Note: the PDK is modified. The flow below ran on ASAP7 with modified .lib files, in which the cells' delays, pin capacitances and power were randomly rescaled. The results are therefore not those of the original ASAP7. The other PDK files (.lef, .gds, wire RC) are unchanged.

$ cat src/rtl/reg_file.sv
// ---------------------------------------------------------------------------
// reg_file -- CPU general register file with NZCV flag register and
//             condition-code evaluation.
//
// Parameters
//   DATA_W    register / data width in bits
//   NUM_REGS  number of general registers (ADDR_W = clog2(NUM_REGS))
//
// Ports
//   clk        single clock, all state updates on the rising edge
//   reset      synchronous, active-high; clears registers and flags
//   rd_addr_a  read port A select     -> rd_data_a (ALU operand A)
//   rd_addr_b  read port B select     -> rd_data_b (ALU operand B)
//   wr_en      register write enable
//   wr_addr    write register select
//   wr_data    write data (ALU result), also forwarded to matching reads
//   flags_en   flag register update enable
//   flags_in   NZCV from the ALU: [3]=N [2]=Z [1]=C [0]=V
//   flags_out  registered NZCV, same bit order
//   carry_in   flags_out[1], feeds the ALU carry/borrow-in
//   cond       4-bit condition code
//   cond_pass  1 when cond holds for the registered flags
//
// Reads are combinational. A write to the register being read in the same
// cycle is forwarded (each port independently), so an instruction that
// consumes the previous result sees it without a stall. Flags are never
// forwarded: a compare's result is visible to cond_pass one cycle later.
// Addresses at or above NUM_REGS read as zero and are never written.
// ---------------------------------------------------------------------------
module reg_file #(
    parameter  int DATA_W   = 16,
    parameter  int NUM_REGS = 8,
    localparam int ADDR_W   = (NUM_REGS > 1) ? $clog2(NUM_REGS) : 1
) (
    input  logic              clk,
    input  logic              reset,
    input  logic [ADDR_W-1:0] rd_addr_a,
    input  logic [ADDR_W-1:0] rd_addr_b,
    output logic [DATA_W-1:0] rd_data_a,
    output logic [DATA_W-1:0] rd_data_b,
    input  logic              wr_en,
    input  logic [ADDR_W-1:0] wr_addr,
    input  logic [DATA_W-1:0] wr_data,
    input  logic              flags_en,
    input  logic [3:0]        flags_in,
    output logic [3:0]        flags_out,
    output logic              carry_in,
    input  logic [3:0]        cond,
    output logic              cond_pass
);

    // Condition code encodings
    localparam logic [3:0] CC_EQ = 4'd0;
    localparam logic [3:0] CC_NE = 4'd1;
    localparam logic [3:0] CC_CS = 4'd2;
    localparam logic [3:0] CC_CC = 4'd3;
    localparam logic [3:0] CC_MI = 4'd4;
    localparam logic [3:0] CC_PL = 4'd5;
    localparam logic [3:0] CC_VS = 4'd6;
    localparam logic [3:0] CC_VC = 4'd7;
    localparam logic [3:0] CC_HI = 4'd8;
    localparam logic [3:0] CC_LS = 4'd9;
    localparam logic [3:0] CC_GE = 4'd10;
    localparam logic [3:0] CC_LT = 4'd11;
    localparam logic [3:0] CC_GT = 4'd12;
    localparam logic [3:0] CC_LE = 4'd13;
    localparam logic [3:0] CC_AL = 4'd14;
    localparam logic [3:0] CC_NV = 4'd15;

    // -----------------------------------------------------------------------
    // Storage
    // -----------------------------------------------------------------------
    logic [DATA_W-1:0] regs [NUM_REGS];
    logic [3:0]        flags_q;

    // Address range checks. When NUM_REGS is a power of two these are
    // always true and fold away; otherwise they mask the unused codes.
    logic wr_addr_ok;
    logic rd_addr_a_ok;
    logic rd_addr_b_ok;

    assign wr_addr_ok   = (int'(wr_addr)   < NUM_REGS);
    assign rd_addr_a_ok = (int'(rd_addr_a) < NUM_REGS);
    assign rd_addr_b_ok = (int'(rd_addr_b) < NUM_REGS);

    // Effective write strobe: an out-of-range write is dropped here, which
    // also keeps it from being forwarded to a read of the same code.
    logic wr_fire;
    assign wr_fire = wr_en && wr_addr_ok;

    // -----------------------------------------------------------------------
    // Register write (reset wins over a same-cycle write)
    // -----------------------------------------------------------------------
    always_ff @(posedge clk) begin
        if (reset) begin
            for (int i = 0; i < NUM_REGS; i++) begin
                regs[i] <= '0;
            end
        end else if (wr_fire) begin
            regs[wr_addr] <= wr_data;
        end
    end

    // -----------------------------------------------------------------------
    // Flag register (independent of the register write)
    // -----------------------------------------------------------------------
    always_ff @(posedge clk) begin
        if (reset) begin
            flags_q <= 4'b0000;
        end else if (flags_en) begin
            flags_q <= flags_in;
        end
    end

    assign flags_out = flags_q;
    assign carry_in  = flags_q[1];

    // -----------------------------------------------------------------------
    // Read ports with write forwarding. Forwarding is not gated by reset:
    // during reset the in-flight write still appears on the read port even
    // though it is never stored.
    // -----------------------------------------------------------------------
    logic [DATA_W-1:0] stored_a;
    logic [DATA_W-1:0] stored_b;

    always_comb begin
        stored_a = '0;
        stored_b = '0;
        if (rd_addr_a_ok) begin
            stored_a = regs[rd_addr_a];
        end
        if (rd_addr_b_ok) begin
            stored_b = regs[rd_addr_b];
        end
    end

    always_comb begin
        rd_data_a = stored_a;
        rd_data_b = stored_b;
        if (wr_fire && (rd_addr_a == wr_addr)) begin
            rd_data_a = wr_data;
        end
        if (wr_fire && (rd_addr_b == wr_addr)) begin
            rd_data_b = wr_data;
        end
    end

    // -----------------------------------------------------------------------
    // Condition evaluation, strictly on the registered flags
    // -----------------------------------------------------------------------
    logic flag_n;
    logic flag_z;
    logic flag_c;
    logic flag_v;

    assign flag_n = flags_q[3];
    assign flag_z = flags_q[2];
    assign flag_c = flags_q[1];
    assign flag_v = flags_q[0];

    always_comb begin
        cond_pass = 1'b0;
        case (cond)
            CC_EQ:   cond_pass = flag_z;
            CC_NE:   cond_pass = !flag_z;
            CC_CS:   cond_pass = flag_c;
            CC_CC:   cond_pass = !flag_c;
            CC_MI:   cond_pass = flag_n;
            CC_PL:   cond_pass = !flag_n;
            CC_VS:   cond_pass = flag_v;
            CC_VC:   cond_pass = !flag_v;
            CC_HI:   cond_pass = flag_c && !flag_z;
            CC_LS:   cond_pass = !flag_c || flag_z;
            CC_GE:   cond_pass = (flag_n == flag_v);
            CC_LT:   cond_pass = (flag_n != flag_v);
            CC_GT:   cond_pass = !flag_z && (flag_n == flag_v);
            CC_LE:   cond_pass = flag_z || (flag_n != flag_v);
            CC_AL:   cond_pass = 1'b1;
            CC_NV:   cond_pass = 1'b0;
            default: cond_pass = 1'b0;
        endcase
    end

endmodule

$ cat config.mk
export PLATFORM = asap7
export DESIGN_NAME = reg_file
export DESIGN_NICKNAME = d
export VERILOG_FILES = /design/src/rtl/reg_file.sv
export SDC_FILE = /design/constraint.sdc
export NUM_CORES = 1
export LEC_CHECK = 0
export ABC_AREA = 1
export ABC_CLOCK_PERIOD_IN_PS = 270
export BUFFER_PORTS_ARGS = -buffer_cell BUFx2_ASAP7_75t_R
export CAP_MARGIN = 0
export CORE_MARGIN = 1.5
export CORE_UTILIZATION = 35
export CORNER = TC
export CTS_CLUSTER_DIAMETER = 25
export DETAILED_ROUTE_END_ITERATION = 16
export GPL_TIMING_DRIVEN = 0
export PLACE_DENSITY = 0.55
export SLEW_MARGIN = 30
export SYNTH_ARGS = -nofsm -noshare
export SYNTH_HDL_FRONTEND = slang
export SYNTH_SLANG_ARGS = --single-unit
export TC_NLDM_LIB_FILES = /design/modified/asap7sc7p5t_AO_RVT_TT_nldm_211120.lib /design/modified/asap7sc7p5t_INVBUF_RVT_TT_nldm_220122.lib /design/modified/asap7sc7p5t_OA_RVT_TT_nldm_211120.lib /design/modified/asap7sc7p5t_SIMPLE_RVT_TT_nldm_211120.lib /design/modified/asap7sc7p5t_SEQ_RVT_TT_nldm_220123.lib
export TNS_END_PERCENT = 30
$ cat constraint.sdc
# times in ps, capacitances in fF
create_clock -name clk -period 270 [get_ports clk]
set_clock_uncertainty 10 [all_clocks]
set_input_delay 67.5 -clock clk [delete_from_list [all_inputs] [get_ports clk]]
set_output_delay 67.5 -clock clk [all_outputs]
set_load 0.5 [all_outputs]
$ cat asap7_excerpts/config.mk
# Excerpt of asap7/config.mk
# The design's config.mk overrides what is set with ?=.
export DONT_USE_CELLS          = *x1p*_ASAP7* *xp*_ASAP7*
export DONT_USE_CELLS          += SDF* ICG*
export PLACE_DENSITY ?= 0.60
export MIN_ROUTING_LAYER       ?= M2
export MIN_CLK_ROUTING_LAYER   ?= M4
export MAX_ROUTING_LAYER       ?= M7
$ cat asap7_excerpts/tech.lef
# Excerpt of asap7/lef/asap7_tech_1x_201209.lef
LAYER M2
  TYPE ROUTING ;
  DIRECTION HORIZONTAL ;
  WIDTH 0.018 ;
  PITCH 0.045 0.036 ;
END M2
LAYER M3
  TYPE ROUTING ;
  DIRECTION VERTICAL ;
  PITCH 0.036 ;
  WIDTH 0.018 ;
END M3
LAYER M4
  TYPE ROUTING ;
  DIRECTION HORIZONTAL ;
  PITCH 0.048 ;
  WIDTH 0.024 ;
END M4
LAYER M5
  TYPE ROUTING ;
  DIRECTION VERTICAL ;
  PITCH 0.048 ;
  WIDTH 0.024 ;
END M5
LAYER M6
  TYPE ROUTING ;
  DIRECTION HORIZONTAL ;
  PITCH 0.064 ;
  WIDTH 0.032 ;
END M6
LAYER M7
  TYPE ROUTING ;
  DIRECTION VERTICAL ;
  PITCH 0.064 ;
  WIDTH 0.032 ;
  TYPE ROUTING ;
  DIRECTION VERTICAL ;
END M7
# Excerpt of asap7/lef/asap7sc7p5t_28_R_1x_220121a.lef
SITE asap7sc7p5t
  CLASS CORE ;
  SIZE 0.054 BY 0.270 ;
END asap7sc7p5t
$ cat asap7_excerpts/setRC.tcl
# Excerpt of asap7/setRC.tcl
# Resistance in kohm and capacitance in fF, per um of wire. Final timing uses extracted values instead.
set_layer_rc -layer M2 -resistance 4.62311E-02 -capacitance 1.84542E-01
set_layer_rc -layer M3 -resistance 3.63251E-02 -capacitance 1.53955E-01
set_layer_rc -layer M4 -resistance 2.03083E-02 -capacitance 1.89434E-01
set_layer_rc -layer M5 -resistance 1.93005E-02 -capacitance 1.71593E-01
set_layer_rc -layer M6 -resistance 1.18619E-02 -capacitance 1.76146E-01
set_layer_rc -layer M7 -resistance 1.25311E-02 -capacitance 1.47030E-01
set_wire_rc -signal -resistance 3.23151E-02 -capacitance 1.73323E-01
set_wire_rc -clock -resistance 5.13971E-02 -capacitance 1.44549E-01
$ cat asap7_excerpts/modified/cells.lib
/* modified .lib: these are not the original PDK's values */
/* Excerpt of the modified library that the flow read. Cells: for some kinds of gate, the type with
   the most total area after synthesis of run 1. Some cells of the worst setup path after synthesis
   of run 1 are included. Some of that path's arcs have their delay table, with only the index
   points near the path's slews and loads. Of an arc's conditions, only those that set its delay on
   the path are kept. Further tables are examples, with their first few index points only. All files
   have the units and conditions of the first. Other cells, attributes and tables are omitted. */
/* /design/modified/asap7sc7p5t_AO_RVT_TT_nldm_211120.lib (modified) */
library (asap7sc7p5t_AO_RVT_TT_nldm_211120) {
  delay_model : table_lookup;
  capacitive_load_unit (1,ff);
  leakage_power_unit : "1pW";
  time_unit : "1ps";
  voltage_unit : "1V";
  input_threshold_pct_fall : 50;
  input_threshold_pct_rise : 50;
  nom_voltage : 0.7;
  output_threshold_pct_fall : 50;
  output_threshold_pct_rise : 50;
  slew_lower_threshold_pct_fall : 10;
  slew_lower_threshold_pct_rise : 10;
  slew_upper_threshold_pct_fall : 90;
  slew_upper_threshold_pct_rise : 90;
  lu_table_template (delay_template_7x7_x1) {
    variable_1 : input_net_transition;
    variable_2 : total_output_net_capacitance;
  }
  cell (AO21x1_ASAP7_75t_R) {
    area : 0.08748;
    leakage_power () {
      value : 99.4931;
    }
    pin (Y) {
      direction : output;
      function : "(A1 * A2) + (B)";
      timing () {
        related_pin : "A2";
        timing_sense : positive_unate;
        timing_type : combinational;
        cell_rise (delay_template_7x7_x1) {
          index_1 ("10, 20");
          index_2 ("0.72, 1.44");
          values ( \
            "11.7307, 13.8392", \
            "13.5828, 15.6836" \
          );
        }
      }
    }
    pin (A1) {
      direction : input;
      capacitance : 0.739513;
    }
    pin (A2) {
      direction : input;
      capacitance : 0.758127;
    }
    pin (B) {
      direction : input;
      capacitance : 0.75908;
    }
  }
}
/* /design/modified/asap7sc7p5t_INVBUF_RVT_TT_nldm_220122.lib (modified) */
library (asap7sc7p5t_INVBUF_RVT_TT_nldm_211120) {
  lu_table_template (delay_template_7x7_x1) {
    variable_1 : input_net_transition;
    variable_2 : total_output_net_capacitance;
  }
  cell (BUFx2_ASAP7_75t_R) {
    area : 0.0729;
    leakage_power () {
      value : 62.756;
    }
    pin (Y) {
      direction : output;
      function : "A";
    }
    pin (A) {
      direction : input;
      capacitance : 0.582364;
    }
  }
  cell (BUFx3_ASAP7_75t_R) {
    area : 0.08748;
    pin (Y) {
      direction : output;
      function : "A";
      timing () {
        related_pin : "A";
        timing_sense : positive_unate;
        timing_type : combinational;
        cell_rise (delay_template_7x7_x1) {
          index_1 ("5, 10");
          index_2 ("5.76, 11.52");
          values ( \
            "12.0804, 16.4121", \
            "13.047, 17.3836" \
          );
        }
      }
    }
    pin (A) {
      direction : input;
      capacitance : 0.686253;
    }
  }
  cell (INVx1_ASAP7_75t_R) {
    area : 0.04374;
    leakage_power () {
      value : 21.4867;
    }
    pin (Y) {
      direction : output;
      function : "!A";
    }
    pin (A) {
      direction : input;
      capacitance : 0.644725;
    }
  }
  cell (INVx3_ASAP7_75t_R) {
    area : 0.0729;
    pin (Y) {
      direction : output;
      function : "!A";
      timing () {
        related_pin : "A";
        timing_sense : negative_unate;
        timing_type : combinational;
        cell_fall (delay_template_7x7_x1) {
          index_1 ("10, 20, 40, 80");
          index_2 ("2.88, 5.76, 11.52");
          values ( \
            "5.17429, 7.11983, 11.0245", \
            "6.81244, 9.28159, 13.2933", \
            "9.0037, 12.3939, 17.4582", \
            "11.8574, 16.5732, 23.5756" \
          );
        }
      }
    }
    pin (A) {
      direction : input;
      capacitance : 1.83753;
    }
  }
}
/* /design/modified/asap7sc7p5t_OA_RVT_TT_nldm_211120.lib (modified) */
library (asap7sc7p5t_OA_RVT_TT_nldm_211120) {
  lu_table_template (delay_template_7x7_x1) {
    variable_1 : input_net_transition;
    variable_2 : total_output_net_capacitance;
  }
  power_lut_template (power_template_7x7_x1) {
    variable_1 : input_transition_time;
    variable_2 : total_output_net_capacitance;
  }
  cell (OAI21x1_ASAP7_75t_R) {
    area : 0.11664;
    leakage_power () {
      value : 102.262;
    }
    pin (Y) {
      direction : output;
      function : "(!A1 * !A2) + (!B)";
      timing () {
        related_pin : "B";
        timing_sense : negative_unate;
        timing_type : combinational;
        when : "(!A1 * A2)";
        cell_fall (delay_template_7x7_x1) {
          index_1 ("10, 20");
          index_2 ("0.72, 1.44, 2.88");
          values ( \
            "5.79109, 7.01067, 9.50006", \
            "7.32662, 8.85372, 11.4301" \
          );
        }
      }
      internal_power () {
        related_pin : "B";
        when : "(!A1 * A2)";
        rise_power (power_template_7x7_x1) {
          index_1 ("5, 10, 20");
          index_2 ("0.72, 1.44");
          values ( \
            "0.448821, 0.453642", \
            "0.435748, 0.444478", \
            "0.430067, 0.432618" \
          );
        }
      }
    }
    pin (A1) {
      direction : input;
      capacitance : 1.32376;
    }
    pin (A2) {
      direction : input;
      capacitance : 1.13347;
    }
    pin (B) {
      direction : input;
      capacitance : 1.48832;
    }
  }
}
/* /design/modified/asap7sc7p5t_SIMPLE_RVT_TT_nldm_211120.lib (modified) */
library (asap7sc7p5t_SIMPLE_RVT_TT_nldm_211120) {
  lu_table_template (delay_template_7x7_x1) {
    variable_1 : input_net_transition;
    variable_2 : total_output_net_capacitance;
  }
  power_lut_template (power_template_7x7_x1) {
    variable_1 : input_transition_time;
    variable_2 : total_output_net_capacitance;
  }
  cell (AND3x1_ASAP7_75t_R) {
    area : 0.08748;
    leakage_power () {
      value : 51.3876;
    }
    pin (Y) {
      direction : output;
      function : "(A * B * C)";
      timing () {
        related_pin : "A";
        timing_sense : positive_unate;
        timing_type : combinational;
        cell_rise (delay_template_7x7_x1) {
          index_1 ("5, 10, 20");
          index_2 ("0.72, 1.44, 2.88");
          values ( \
            "17.0845, 20.0348, 25.0803", \
            "18.0952, 21.0824, 26.0699", \
            "20.3308, 23.2321, 28.2688" \
          );
        }
      }
    }
    pin (A) {
      direction : input;
      capacitance : 0.719501;
    }
    pin (B) {
      direction : input;
      capacitance : 0.674678;
    }
    pin (C) {
      direction : input;
      capacitance : 0.673794;
    }
  }
  cell (NAND2x1_ASAP7_75t_R) {
    area : 0.08748;
    leakage_power () {
      value : 49.2672;
    }
    pin (Y) {
      direction : output;
      function : "(!A) + (!B)";
      timing () {
        related_pin : "B";
        timing_sense : negative_unate;
        timing_type : combinational;
        cell_rise (delay_template_7x7_x1) {
          index_1 ("5, 10");
          index_2 ("0.72, 1.44, 2.88");
          values ( \
            "5.30397, 7.23404, 10.9268", \
            "6.40206, 8.29622, 11.9966" \
          );
        }
      }
    }
    pin (A) {
      direction : input;
      capacitance : 0.940674;
    }
    pin (B) {
      direction : input;
      capacitance : 0.940814;
    }
  }
  cell (NOR2x1_ASAP7_75t_R) {
    area : 0.08748;
    leakage_power () {
      value : 68.1121;
    }
    pin (Y) {
      direction : output;
      function : "(!A * !B)";
      timing () {
        related_pin : "B";
        timing_sense : negative_unate;
        timing_type : combinational;
        cell_fall (delay_template_7x7_x1) {
          index_1 ("5, 10");
          index_2 ("1.44, 2.88");
          values ( \
            "7.6491, 11.3235", \
            "8.88711, 12.6625" \
          );
        }
      }
      internal_power () {
        related_pin : "B";
        rise_power (power_template_7x7_x1) {
          index_1 ("5, 10");
          index_2 ("0.72, 1.44");
          values ( \
            "0.291944, 0.297665", \
            "0.282688, 0.291492" \
          );
        }
      }
    }
    pin (A) {
      direction : input;
      capacitance : 1.06144;
    }
    pin (B) {
      direction : input;
      capacitance : 1.07821;
    }
  }
  cell (OR3x1_ASAP7_75t_R) {
    area : 0.08748;
    leakage_power () {
      value : 75.0777;
    }
    pin (Y) {
      direction : output;
      function : "(A) + (B) + (C)";
      timing () {
        related_pin : "A";
        timing_sense : positive_unate;
        timing_type : combinational;
        cell_rise (delay_template_7x7_x1) {
          index_1 ("5, 10, 20");
          index_2 ("0.72, 1.44");
          values ( \
            "9.71243, 11.9464", \
            "10.9357, 13.1655", \
            "13.0344, 15.2696" \
          );
        }
      }
    }
    pin (A) {
      direction : input;
      capacitance : 0.816282;
    }
    pin (B) {
      direction : input;
      capacitance : 0.763226;
    }
    pin (C) {
      direction : input;
      capacitance : 0.76362;
    }
  }
  cell (XOR2x2_ASAP7_75t_R) {
    area : 0.16038;
    leakage_power () {
      value : 100.504;
    }
    pin (Y) {
      direction : output;
      function : "(A * !B) + (!A * B)";
      timing () {
        related_pin : "A";
        timing_sense : positive_unate;
        timing_type : combinational;
        when : "!B";
        cell_rise (delay_template_7x7_x1) {
          index_1 ("5, 10, 20");
          index_2 ("1.44, 2.88, 5.76");
          values ( \
            "12.9905, 15.1936, 18.9694", \
            "13.6708, 15.8724, 19.6481", \
            "14.9322, 17.1235, 20.8861" \
          );
        }
      }
    }
    pin (A) {
      direction : input;
      capacitance : 0.939254;
    }
    pin (B) {
      direction : input;
      capacitance : 0.991472;
    }
  }
}
/* /design/modified/asap7sc7p5t_SEQ_RVT_TT_nldm_220123.lib (modified) */
library (asap7sc7p5t_SEQ_RVT_TT_nldm_220123) {
  lu_table_template (delay_template_7x7) {
    variable_1 : input_net_transition;
    variable_2 : total_output_net_capacitance;
  }
  power_lut_template (passive_power_template_7x1) {
    variable_1 : input_transition_time;
  }
  cell (DFFHQNx1_ASAP7_75t_R) {
    area : 0.2916;
    leakage_power () {
      value : 181.492;
    }
    pin (QN) {
      direction : output;
      function : "IQN";
      timing () {
        related_pin : "CLK";
        timing_sense : non_unate;
        timing_type : rising_edge;
        cell_rise (delay_template_7x7) {
          index_1 ("5, 10, 20");
          index_2 ("0.72, 1.44, 2.88");
          values ( \
            "29.5379, 32.6079, 37.6078", \
            "30.6251, 33.6985, 38.6995", \
            "32.6778, 35.7521, 40.7526" \
          );
        }
      }
    }
    pin (CLK) {
      direction : input;
      capacitance : 0.636146;
      internal_power () {
        when : "(!D * !QN)";
        fall_power (passive_power_template_7x1) {
          index_1 ("5, 10, 20");
          values ( \
            "0.585314, 0.581813, 0.575796" \
          );
        }
      }
    }
    pin (D) {
      direction : input;
      capacitance : 0.748821;
    }
    ff (IQN,IQNN) {
      clocked_on : "CLK";
      next_state : "!D";
    }
  }
}
(results with the modified .lib)
Use of the excerpt's cells after synthesis of run 1.
Cells by type: DFFHQNx1 (number 132, area 38.491 sq um); OAI21x1 (number 227, area 26.477 sq um); NOR2x1 (number 139, area 12.160 sq um); OR3x1 (number 130, area 11.372 sq um); AO21x1 (number 105, area 9.185 sq um); NAND2x1 (number 67, area 5.861 sq um); BUFx2 (number 74, area 5.395 sq um); INVx1 (number 111, area 4.855 sq um); BUFx3 (number 18, area 1.575 sq um); XOR2x2 (number 3, area 0.481 sq um); INVx3 (number 2, area 0.146 sq um); AND3x1 (number 1, area 0.087 sq um); types not in the excerpt (11) (number 114, area 15.732 sq um); all cells (number 1123, area 131.818 sq um).

Cell delays on the worst setup path before layout of run 1. Ideal clock, no wire load.

Kind: input-to-output. Arrival at the input port: 67.5 ps.

Arcs: BUFx3 (pins A->Y, edge in and out rise->rise, input transition 0.0 ps, fanout 10, load 7.51 fF, cell delay 12.4 ps, output arrival 79.9 ps); AO21x1 (pins A2->Y, edge in and out rise->rise, input transition 14.3 ps, fanout 1, load 1.08 fF, cell delay 13.6 ps, output arrival 93.5 ps); NOR2x1 (pins B->Y, edge in and out rise->fall, input transition 9.1 ps, fanout 1, load 1.94 fF, cell delay 10.0 ps, output arrival 103.5 ps); NAND2x2 (pins B->Y, edge in and out fall->rise, input transition 14.6 ps, fanout 8, load 11.85 fF, cell delay 20.8 ps, output arrival 124.3 ps); INVx3 (pins A->Y, edge in and out rise->fall, input transition 37.2 ps, fanout 7, load 6.96 fF, cell delay 13.0 ps, output arrival 137.3 ps); BUFx6f (pins A->Y, edge in and out fall->fall, input transition 14.8 ps, fanout 10, load 9.41 fF, cell delay 13.2 ps, output arrival 150.5 ps); NAND2x1 (pins B->Y, edge in and out fall->rise, input transition 8.5 ps, fanout 1, load 1.49 fF, cell delay 8.1 ps, output arrival 158.6 ps); OAI21x1 (pins B->Y, edge in and out rise->fall, input transition 12.3 ps, fanout 1, load 0.50 fF, cell delay 5.8 ps, output arrival 164.3 ps).

Arrival time: 164.3 ps. Required time: 192.5 ps. Setup slack: 28.2 ps.

(results with the modified .lib)
==> flow_summary.json, run 1 <==
{
  "dp.cells": 1334,
  "whs_path_depth": 2,
  "vdd_drop_max_v": 0.00513,
  "place_congestion": 0.616,
  "synth_cells": 1123,
  "ioPinCount": 75,
  "cts_tree": "done",
  "wl_per_cell_um": 2.94,
  "fin_cells": 1371,
  "hold_end": "flags_out[1]$_SDFFE_PP0P_",
  "synth_top_area_cell": "DFFHQNx1",
  "grt_overflow_total": 0,
  "holdWs_ps": 21.5,
  "period_minus_slack_ps": 267,
  "synth-async-reset-ratio": 0,
  "fmax_mhz": 3750,
  "hp-start": "flags_in[1]",
  "crit_fanout": 10,
  "syn_avg_cell_area_um2": 0.117,
  "grt_pass1_vias": 9377,
  "worstPathArrival_ps": 190,
  "period_share": 0.989,
  "start_util": 0.355,
  "syn_nets": 1160,
  "ys.warnings.count": 1,
  "critical_path_required_ps": 193,
  "hold_viol": 0,
  "num_antenna_cells": 0,
  "endpoint_kind": "output pin",
  "m4_length_um": 375,
  "wirelength_um": 4020,
  "finalSetupViolCount": 0,
  "core_um2": 372,
  "area_growth_pct": 12.5,
  "startpoint_type": "input port",
  "p_leak_nw": 85.2,
  "clock_sinks": 132,
  "synth_ff_type": "DFFHQNx1",
  "rrSetupSlack_ps": 169,
  "synth.most_common_cell": "OAI21x1",
  "drc": 0,
  "cap_violations": 0,
  "clk_latency_ps": 49,
  "hpwl_um": 3080,
  "r2r_start": "flags_out[1]$_SDFFE_PP0P_",
  "synth_common_cells": "OAI21x1, NOR2x1, DFFHQNx1, OR3x1, INVx1",
  "yosys-top-cells-area": "DFFHQNx1, OAI21x1, NOR2x1",
  "final_max_slew_viol_count": 0,
  "yosys_register_bits": 132,
  "hp-class": "in2reg",
  "port_buffers": 69,
  "drtAntennaViolNets": 0,
  "ctsHoldBuffers": 0,
  "routed_via_density": 7.85,
  "synth_cell_types": 23,
  "drtIter0Drc": 173,
  "n_fill_cell": 1972,
  "slew-limit-headroom": 0.804,
  "fp.dieH_um": 22.4,
  "netlist_area_um2": 132,
  "outcome": "completed",
  "powerDensity_nw_per_um2": 12000,
  "synth_top_area_share": 0.292,
  "yosysSeqAreaShare": 0.292,
  "fp.dieW_um": 22.4,
  "post-route-util": 0.399,
  "grt_pass1_wl_um": 5800,
  "firstDrtPassIters": 4,
  "nNetsFinal": 1253,
  "htreeDepth": 4,
  "preCtsSetupSlack_ps": -8.23,
  "cts-root-buf": "BUFx4",
  "grt_max_degree": 17,
  "fin_ws_ps": 2.99,
  "reg2reg_to": "flags_out[1]$_SDFFE_PP0P_",
  "track_usage": 0.0953,
  "path_class": "in2out",
  "reg2reg_depth": 3,
  "clk_pin_slew_worst_paths_ps": 14,
  "wl_m2_um": 1750,
  "rsz0062_at_grt": "false",
  "worstMarginPinSlew_ps": 62.6,
  "numCtsBuffers": 17,
  "final_layout_size_suffix_gt1_frac": 0.206,
  "vias": 10756,
  "die-area_um2": 502,
  "m3_length_um": 1840,
  "rows": 71,
  "cts_buffer_depth": 2
}
==> sequential cells by signal, summed over array words and instances, names as in the netlist <==
signal and count:
regs 128, flags_out 4
==> what timing repair did <==
| item | in CTS | in global routing |
|---|---|---|
| endpoints found under the setup margin | 20 | 27 |
| setup buffers | 4 | 1 |
| pin swaps | 2 | 1 |
| gates resized for setup | 0 | 7 |
==> cell type report <==
class | count | area [µm²] | area share
Multi-Input combinational cell | 777 | 80.1 | 0.540
Sequential cell | 132 | 38.5 | 0.260
Buffer | 101 | 8.35 | 0.0564
Timing Repair Buffer | 74 | 5.53 | 0.0373
Inverter | 113 | 5.00 | 0.0337
Tap cell | 142 | 4.14 | 0.0279
Clock buffer | 19 | 4.01 | 0.0270
Clock inverter | 13 | 2.65 | 0.0179
==> layout by cell type (no fill, tap or decap), types with 8 or more instances in the layout <==
cell      netlist  layout
BUFx2          74     136
NAND3x1        27      27
OA211x2        32      32
NAND2x1        67      67
OAI22x1        32      32
OA21x2          8       8
AO21x1        105     105
BUFx10          0      16
BUFx3          18      29
NOR2x1        139     139
DFFHQNx1      132     132
INVx1         111     113
OR3x1         130     130
OAI21x1       227     227
==> through the flow <==
step	total power, mW	cell area (µm²)	TNS (ps)
after global routing	1.82	148	0
after floorplan	0.960	132	0
after CTS	1.78	148	0
after global placement	1.05	141	-79.3
after detailed placement	1.05	141	-83.5
final	1.78	148	0
==> worst max-delay path, stage by stage <==
cell and delay, ps:
BUFx2 11, BUFx2 17, BUFx2 27, NOR2x1 18, OAI22x1 12, OAI21x1 9
OAI21x1 9, BUFx2 10
==> per-layer routing <==
layer,vias up,track usage
M1,3976,-
M2,6069,0.243
M3,637,0.179
M4,72,0.0290
M5,2,0.0131
M6,0,0
M7,-,0
==> how the worst max path moves through the flow <==
stage / from / end / depth (start not counted)
2_1_floorplan: rd_addr_b[0] / rd_data_b[10] / 8
3_5_place_dp: wr_addr[0] / rd_data_b[6] / 10
5_1_grt: wr_addr[0] / rd_data_b[6] / 10
6_report: rd_addr_a[1] / rd_data_a[6] / 8
3_3_place_gp: wr_addr[0] / rd_data_b[6] / 10
4_1_cts: wr_addr[0] / rd_data_a[9] / 9
==> power by group <==
part	total [mW]	internal (mW)	switching (mW)
Sequential	0.633	0.618	0.0148
Combinational	0.414	0.164	0.250
Clock	0.738	0.391	0.347
==> logic make-up after synthesis <==
logic type / Yosys count / synth area share
flops: 132 / 0.292
compound gates: 405 / 0.341
simple gates: 367 / 0.260
buf+inv: 214 / 0.101
xor+xnor: 5 / 0.00630
No activity file was read; power rests on OpenSTA's default activity.
==> run 2, diff against run 1 <==
--- a/config.mk
+++ b/config.mk
@@ -6,16 +6,17 @@
 export NUM_CORES = 1
 export LEC_CHECK = 0
 export ABC_AREA = 1
-export ABC_CLOCK_PERIOD_IN_PS = 270
+export ABC_CLOCK_PERIOD_IN_PS = 283
 export BUFFER_PORTS_ARGS = -buffer_cell BUFx2_ASAP7_75t_R
 export CAP_MARGIN = 0
 export CORE_MARGIN = 1.5
-export CORE_UTILIZATION = 35
+export CORE_UTILIZATION = 61
 export CORNER = TC
 export CTS_CLUSTER_DIAMETER = 25
 export DETAILED_ROUTE_END_ITERATION = 16
 export GPL_TIMING_DRIVEN = 0
-export PLACE_DENSITY = 0.55
+export PLACE_DENSITY = 0.84
+export SKIP_CTS_REPAIR_TIMING = 1
 export SLEW_MARGIN = 30
 export SYNTH_ARGS = -nofsm -noshare
 export SYNTH_HDL_FRONTEND = slang
==> constraint.sdc (replaced) <==
# times in ps, capacitances in fF
create_clock -name clk -period 283 [get_ports clk]
set_clock_uncertainty 10 [all_clocks]
set_input_delay 70.75 -clock clk [delete_from_list [all_inputs] [get_ports clk]]
set_output_delay 70.75 -clock clk [all_outputs]
set_load 0.5 [all_outputs]
(results with the modified .lib)
==> flow_summary.json, run 2 (synthesis results as in run 1) <==
{
  "power.total_mw": 1.66,
  "grt_overflow_total": 0,
  "critical_path_required_ps": 202,
  "top_register": "regs",
  "outcome": "completed",
  "cts-root-buf": "BUFx4",
  "port_buffers": 69,
  "tns_ps": 0,
  "start_util": 0.616,
  "cts_tree": "done",
  "drc": 0,
  "grt_pass1_wl_um": 5290,
  "max_stage_delay_ps": 27,
  "vdd_drop_max_v": 0.00489,
  "num_antenna_cells": 0,
  "crit_slowest_cell": "BUFx2",
  "crit_buf_inv": 5,
  "hp-class": "reg2reg",
  "numCtsBuffers": 17,
  "drtIter0Drc": 216,
  "wirelength_um": 3540,
  "cp_top_family": "buffers and inverters",
  "core_um2": 214,
  "area_growth_pct": 10.6,
  "wl_per_cell_um": 2.64,
  "path_class": "in2out",
  "grt_max_degree": 17,
  "track_usage": 0.133,
  "period_minus_slack_ps": 276,
  "place_congestion": 0.615,
  "powerDensity_nw_per_um2": 11400,
  "cts_buffer_depth": 2,
  "rsz0062_at_grt": "false",
  "layout_common_cells": "OAI21x1, BUFx2, NOR2x1, DFFHQNx1, OR3x1",
  "nNetsFinal": 1255,
  "rows": 54,
  "vias": 10900,
  "layout_commonest_cell": "OAI21x1",
  "p_leak_nw": 85.0,
  "drtAntennaViolNets": 0,
  "crit_fanout": 10,
  "fmax_mhz": 3620,
  "final_layout_size_suffix_gt1_frac": 0.206,
  "placed_area_um2": 140,
  "ioPinCount": 75,
  "holdWs_ps": 21.8,
  "clk_latency_ps": 47,
  "worstMarginPinSlew_ps": 62.0,
  "fp.dieW_um": 17.7,
  "clk_pin_slew_worst_paths_ps": 12,
  "largest_reg_flops": 128,
  "firstDrtPassIters": 4,
  "slew-limit-headroom": 0.806,
  "rrSetupSlack_ps": 184,
  "finalSetupViolCount": 0,
  "period_share": 0.977,
  "grt_pass1_vias": 9730,
  "cap_violations": 0,
  "worstPathArrival_ps": 196,
  "startpoint_type": "input port",
  "stdcell_area_um2": 146,
  "clock_sinks": 132,
  "critPathMostFrequentCell": "BUFx2",
  "routed_via_density": 8.14,
  "hpwl_um": 2690,
  "endpoint_kind": "output pin",
  "worstPathCellList": "BUFx2 > INVx1 > NAND2x1 > AND3x1 > BUFx3 > BUFx2 > NAND3x1 > OAI21x1 > BUFx2",
  "fp.dieH_um": 17.7,
  "die-area_um2": 313,
  "htreeDepth": 4,
  "hold_viol": 0,
  "final_max_slew_viol_count": 0
}
## run 2: cell count changes in the layout (fill, tap and decap cells not counted), sizes merged
cell / change
INV: +5
BUF: +3
CKINVDC: -6
## run 2: stage by stage
| step | util | setup WS [ps] | instances |
|---|---|---|---|
| 6_report | 0.681 | 6.64 | 1339 |
| 5_1_grt | 0.681 | 2.98 | 1339 |
| 4_1_cts | 0.678 | 2.87 | 1332 |
| 3_5_place_dp | 0.654 | 2.96 | 1300 |
| 3_3_place_gp | 0.654 | 4.34 | 1300 |
| 2_1_floorplan | - | 34.7 | 1123 |
## run 2: per-layer routing
metal,part of all wire,vias up,global-route usage,wire length [µm]
M7,0,-,0,0
M6,0.0011,0,0,4
M5,0.017,10,0.0236,60
M4,0.16,71,0.0411,558
M3,0.49,964,0.271,1730
M2,0.34,5875,0.307,1190
M1,-,3980,-,-
## run 2: power breakdown
part	internal, mW	switching [mW]
clock	0.382	0.285
sequential	0.591	0.0142
combinational	0.156	0.233
## run 2: path summary, 6_finish.rpt
path / start / to / cells past startpoint
hold reg to reg: regs[5][2]$_SDFFCE_PN0P_ / regs[5][2]$_SDFFCE_PN0P_ / 1
setup / recovery: wr_addr[0] / rd_data_a[1] / 9
setup reg to reg: flags_out[1]$_SDFFE_PP0P_ / flags_out[1]$_SDFFE_PP0P_ / 3
hold / removal: regs[5][2]$_SDFFCE_PN0P_ / regs[5][2]$_SDFFCE_PN0P_ / 1
## run 2: area by class of cell
class / count / area, µm²
clock inverter: 12 / 0.816
buffer: 101 / 8.25
sequential: 132 / 38.5
clock buffer: 20 / 4.33
fill: 1176 / 68.4
multi-input combinational: 777 / 80.1
inverter: 113 / 5.00
timing repair buffer: 76 / 5.64
tap: 108 / 3.15
## run 2: worst register-to-register path: stages (launching register included)
cell	delay [ps]
DFFHQNx1	40
INVx1	16
OA21x2	15
OA21x2	12
==> run 3, diff against run 2 <==
--- a/config.mk
+++ b/config.mk
@@ -6,7 +6,7 @@
 export NUM_CORES = 1
 export LEC_CHECK = 0
 export ABC_AREA = 1
-export ABC_CLOCK_PERIOD_IN_PS = 283
+export ABC_CLOCK_PERIOD_IN_PS = 307
 export BUFFER_PORTS_ARGS = -buffer_cell BUFx2_ASAP7_75t_R
 export CAP_MARGIN = 0
 export CORE_MARGIN = 1.5
@@ -15,7 +15,9 @@
 export CTS_CLUSTER_DIAMETER = 25
 export DETAILED_ROUTE_END_ITERATION = 16
 export GPL_TIMING_DRIVEN = 0
+export HOLD_SLACK_MARGIN = 6.0
 export PLACE_DENSITY = 0.84
+export RECOVER_POWER = 100
 export SKIP_CTS_REPAIR_TIMING = 1
 export SLEW_MARGIN = 30
 export SYNTH_ARGS = -nofsm -noshare
==> constraint.sdc (replaced) <==
# times in ps, capacitances in fF
create_clock -name clk -period 307 [get_ports clk]
set_clock_uncertainty 10 [all_clocks]
set_input_delay 76.75 -clock clk [delete_from_list [all_inputs] [get_ports clk]]
set_output_delay 76.75 -clock clk [all_outputs]
set_load 0.5 [all_outputs]
(results with the modified .lib)
==> flow_summary.json, run 3 (synthesis results as in run 1) <==
{
  "outcome": "completed",
  "switching_share": 0.321,
  "clk_pin_slew_worst_paths_ps": 11,
  "port_buffers": 69,
  "firstDrtPassIters": 4,
  "die-area_um2": 313,
  "track_usage": 0.133,
  "worstMarginPinSlew_ps": 62.1,
  "grt_pass1_wl_um": 5290,
  "fin_cells": 1332,
  "critical_path_required_ps": 220,
  "numCtsBuffers": 17,
  "reg2reg_depth": 3,
  "whs_path_depth": 1,
  "rsz0062_at_grt": "false",
  "fp.dieH_um": 17.7,
  "drtIter0Drc": 199,
  "routed_via_density": 8.22,
  "cap_violations": 0,
  "grt_overflow_total": 0,
  "tns_ps": 0,
  "final_max_slew_viol_count": 0,
  "power_frac_comb": 0.233,
  "r2r_start": "flags_out[1]$_SDFFE_PP0P_",
  "powerDensity_nw_per_um2": 10500,
  "cts_buffer_depth": 2,
  "rows": 54,
  "p_sw_mw": 0.491,
  "hpwl_um": 2690,
  "period_share": 0.973,
  "holdWs_ps": 21.8,
  "ioPinCount": 75,
  "hp-class": "reg2reg",
  "layout_common_cells": "OAI21x1, BUFx2, NOR2x1, DFFHQNx1, OR3x1",
  "power.total_mw": 1.53,
  "drc": 0,
  "n_fill_cell": 1179,
  "startpoint_type": "input port",
  "crit_fanout": 10,
  "hp-start": "regs[5][2]$_SDFFCE_PN0P_",
  "fp.dieW_um": 17.7,
  "p_leak_nw": 84.2,
  "path_class": "in2out",
  "vias": 10949,
  "cts-root-buf": "BUFx4",
  "drtAntennaViolNets": 0,
  "cts_tree": "done",
  "dp.cells": 1300,
  "start_util": 0.616,
  "worstPathArrival_ps": 212,
  "wl_per_cell_um": 2.66,
  "place_congestion": 0.615,
  "layout_commonest_cell": "OAI21x1",
  "slew-limit-headroom": 0.806,
  "htreeDepth": 4,
  "vdd_drop_max_v": 0.00451,
  "endpoint_kind": "output pin",
  "nNetsFinal": 1248,
  "hold_viol": 0,
  "grt_max_degree": 17,
  "clock_sinks": 132,
  "grt_pass1_vias": 9730,
  "finalSetupViolCount": 0,
  "p_int_mw": 1.04,
  "wirelength_um": 3540,
  "clk_latency_ps": 49,
  "largest_reg_flops": 128,
  "seqPwrFrac": 0.365,
  "period_minus_slack_ps": 299,
  "clkPwrFrac": 0.402,
  "num_antenna_cells": 0,
  "area_growth_pct": 10.0,
  "fmax_mhz": 3350,
  "core_um2": 214,
  "top_register": "regs",
  "final_layout_size_suffix_gt1_frac": 0.202,
  "crit_start": "wr_addr[2]"
}
[run 3: metal layers]
metal | wire (µm) | GRT usage | part of all wire
M2 | 1200 | 0.307 | 0.34
M5 | 64 | 0.0236 | 0.018
M4 | 544 | 0.0411 | 0.15
M6 | 2 | 0 | 0.00057
M3 | 1730 | 0.271 | 0.49
M7 | 0 | 0 | 0
[run 3: critical path: stages]
cell,delay [ps]
BUFx2,13
XOR2x2,21
NOR2x2,18
NAND2x2,29
BUFx12f,16
OAI21x1,8
OAI21x1,8
BUFx2,10
[run 3: power by group through the flow]
| stage | combinational, mW | sequential [mW] | clock (mW) |
|---|---|---|---|
| finish | 0.356 | 0.558 | 0.615 |
| global route | 0.365 | 0.558 | 0.628 |
| CTS | 0.352 | 0.559 | 0.611 |
| detailed placement | 0.351 | 0.569 | 0 |
| global placement | 0.348 | 0.569 | 0 |
| floorplan | 0.277 | 0.568 | 0 |
[run 3: area by class of cell]
cell class                 count  area, µm²  share of cell area
clock inverter                12      0.816             0.00563
buffer                       101       8.11              0.0559
inverter                     113       5.00              0.0345
sequential                   132       38.5               0.265
timing repair buffer          69       5.03              0.0347
multi-input combinational    777       80.1               0.552
tap                          108       3.15              0.0217
clock buffer                  20       4.33              0.0299
[run 3: worst paths after layout]
check	endpoint	slack (ps)
hold / removal	regs[5][2]$_SDFFCE_PN0P_	22
hold reg to reg	regs[5][2]$_SDFFCE_PN0P_	22
setup reg to reg	flags_out[1]$_SDFFE_PP0P_	208
setup / recovery	rd_data_a[0]	8
[run 3: metrics by stage]
| stage | utilization | instance area (µm²) | setup WS [ps] |
|---|---|---|---|
| 6_report | 0.677 | 145 | 8.16 |
| 5_1_grt | 0.677 | 145 | 7.52 |
| 4_1_cts | 0.678 | 145 | 14.9 |
| 3_5_place_dp | 0.654 | 140 | 15.0 |
| 3_3_place_gp | 0.654 | 140 | 16.3 |
| 2_1_floorplan | - | 132 | 46.7 |
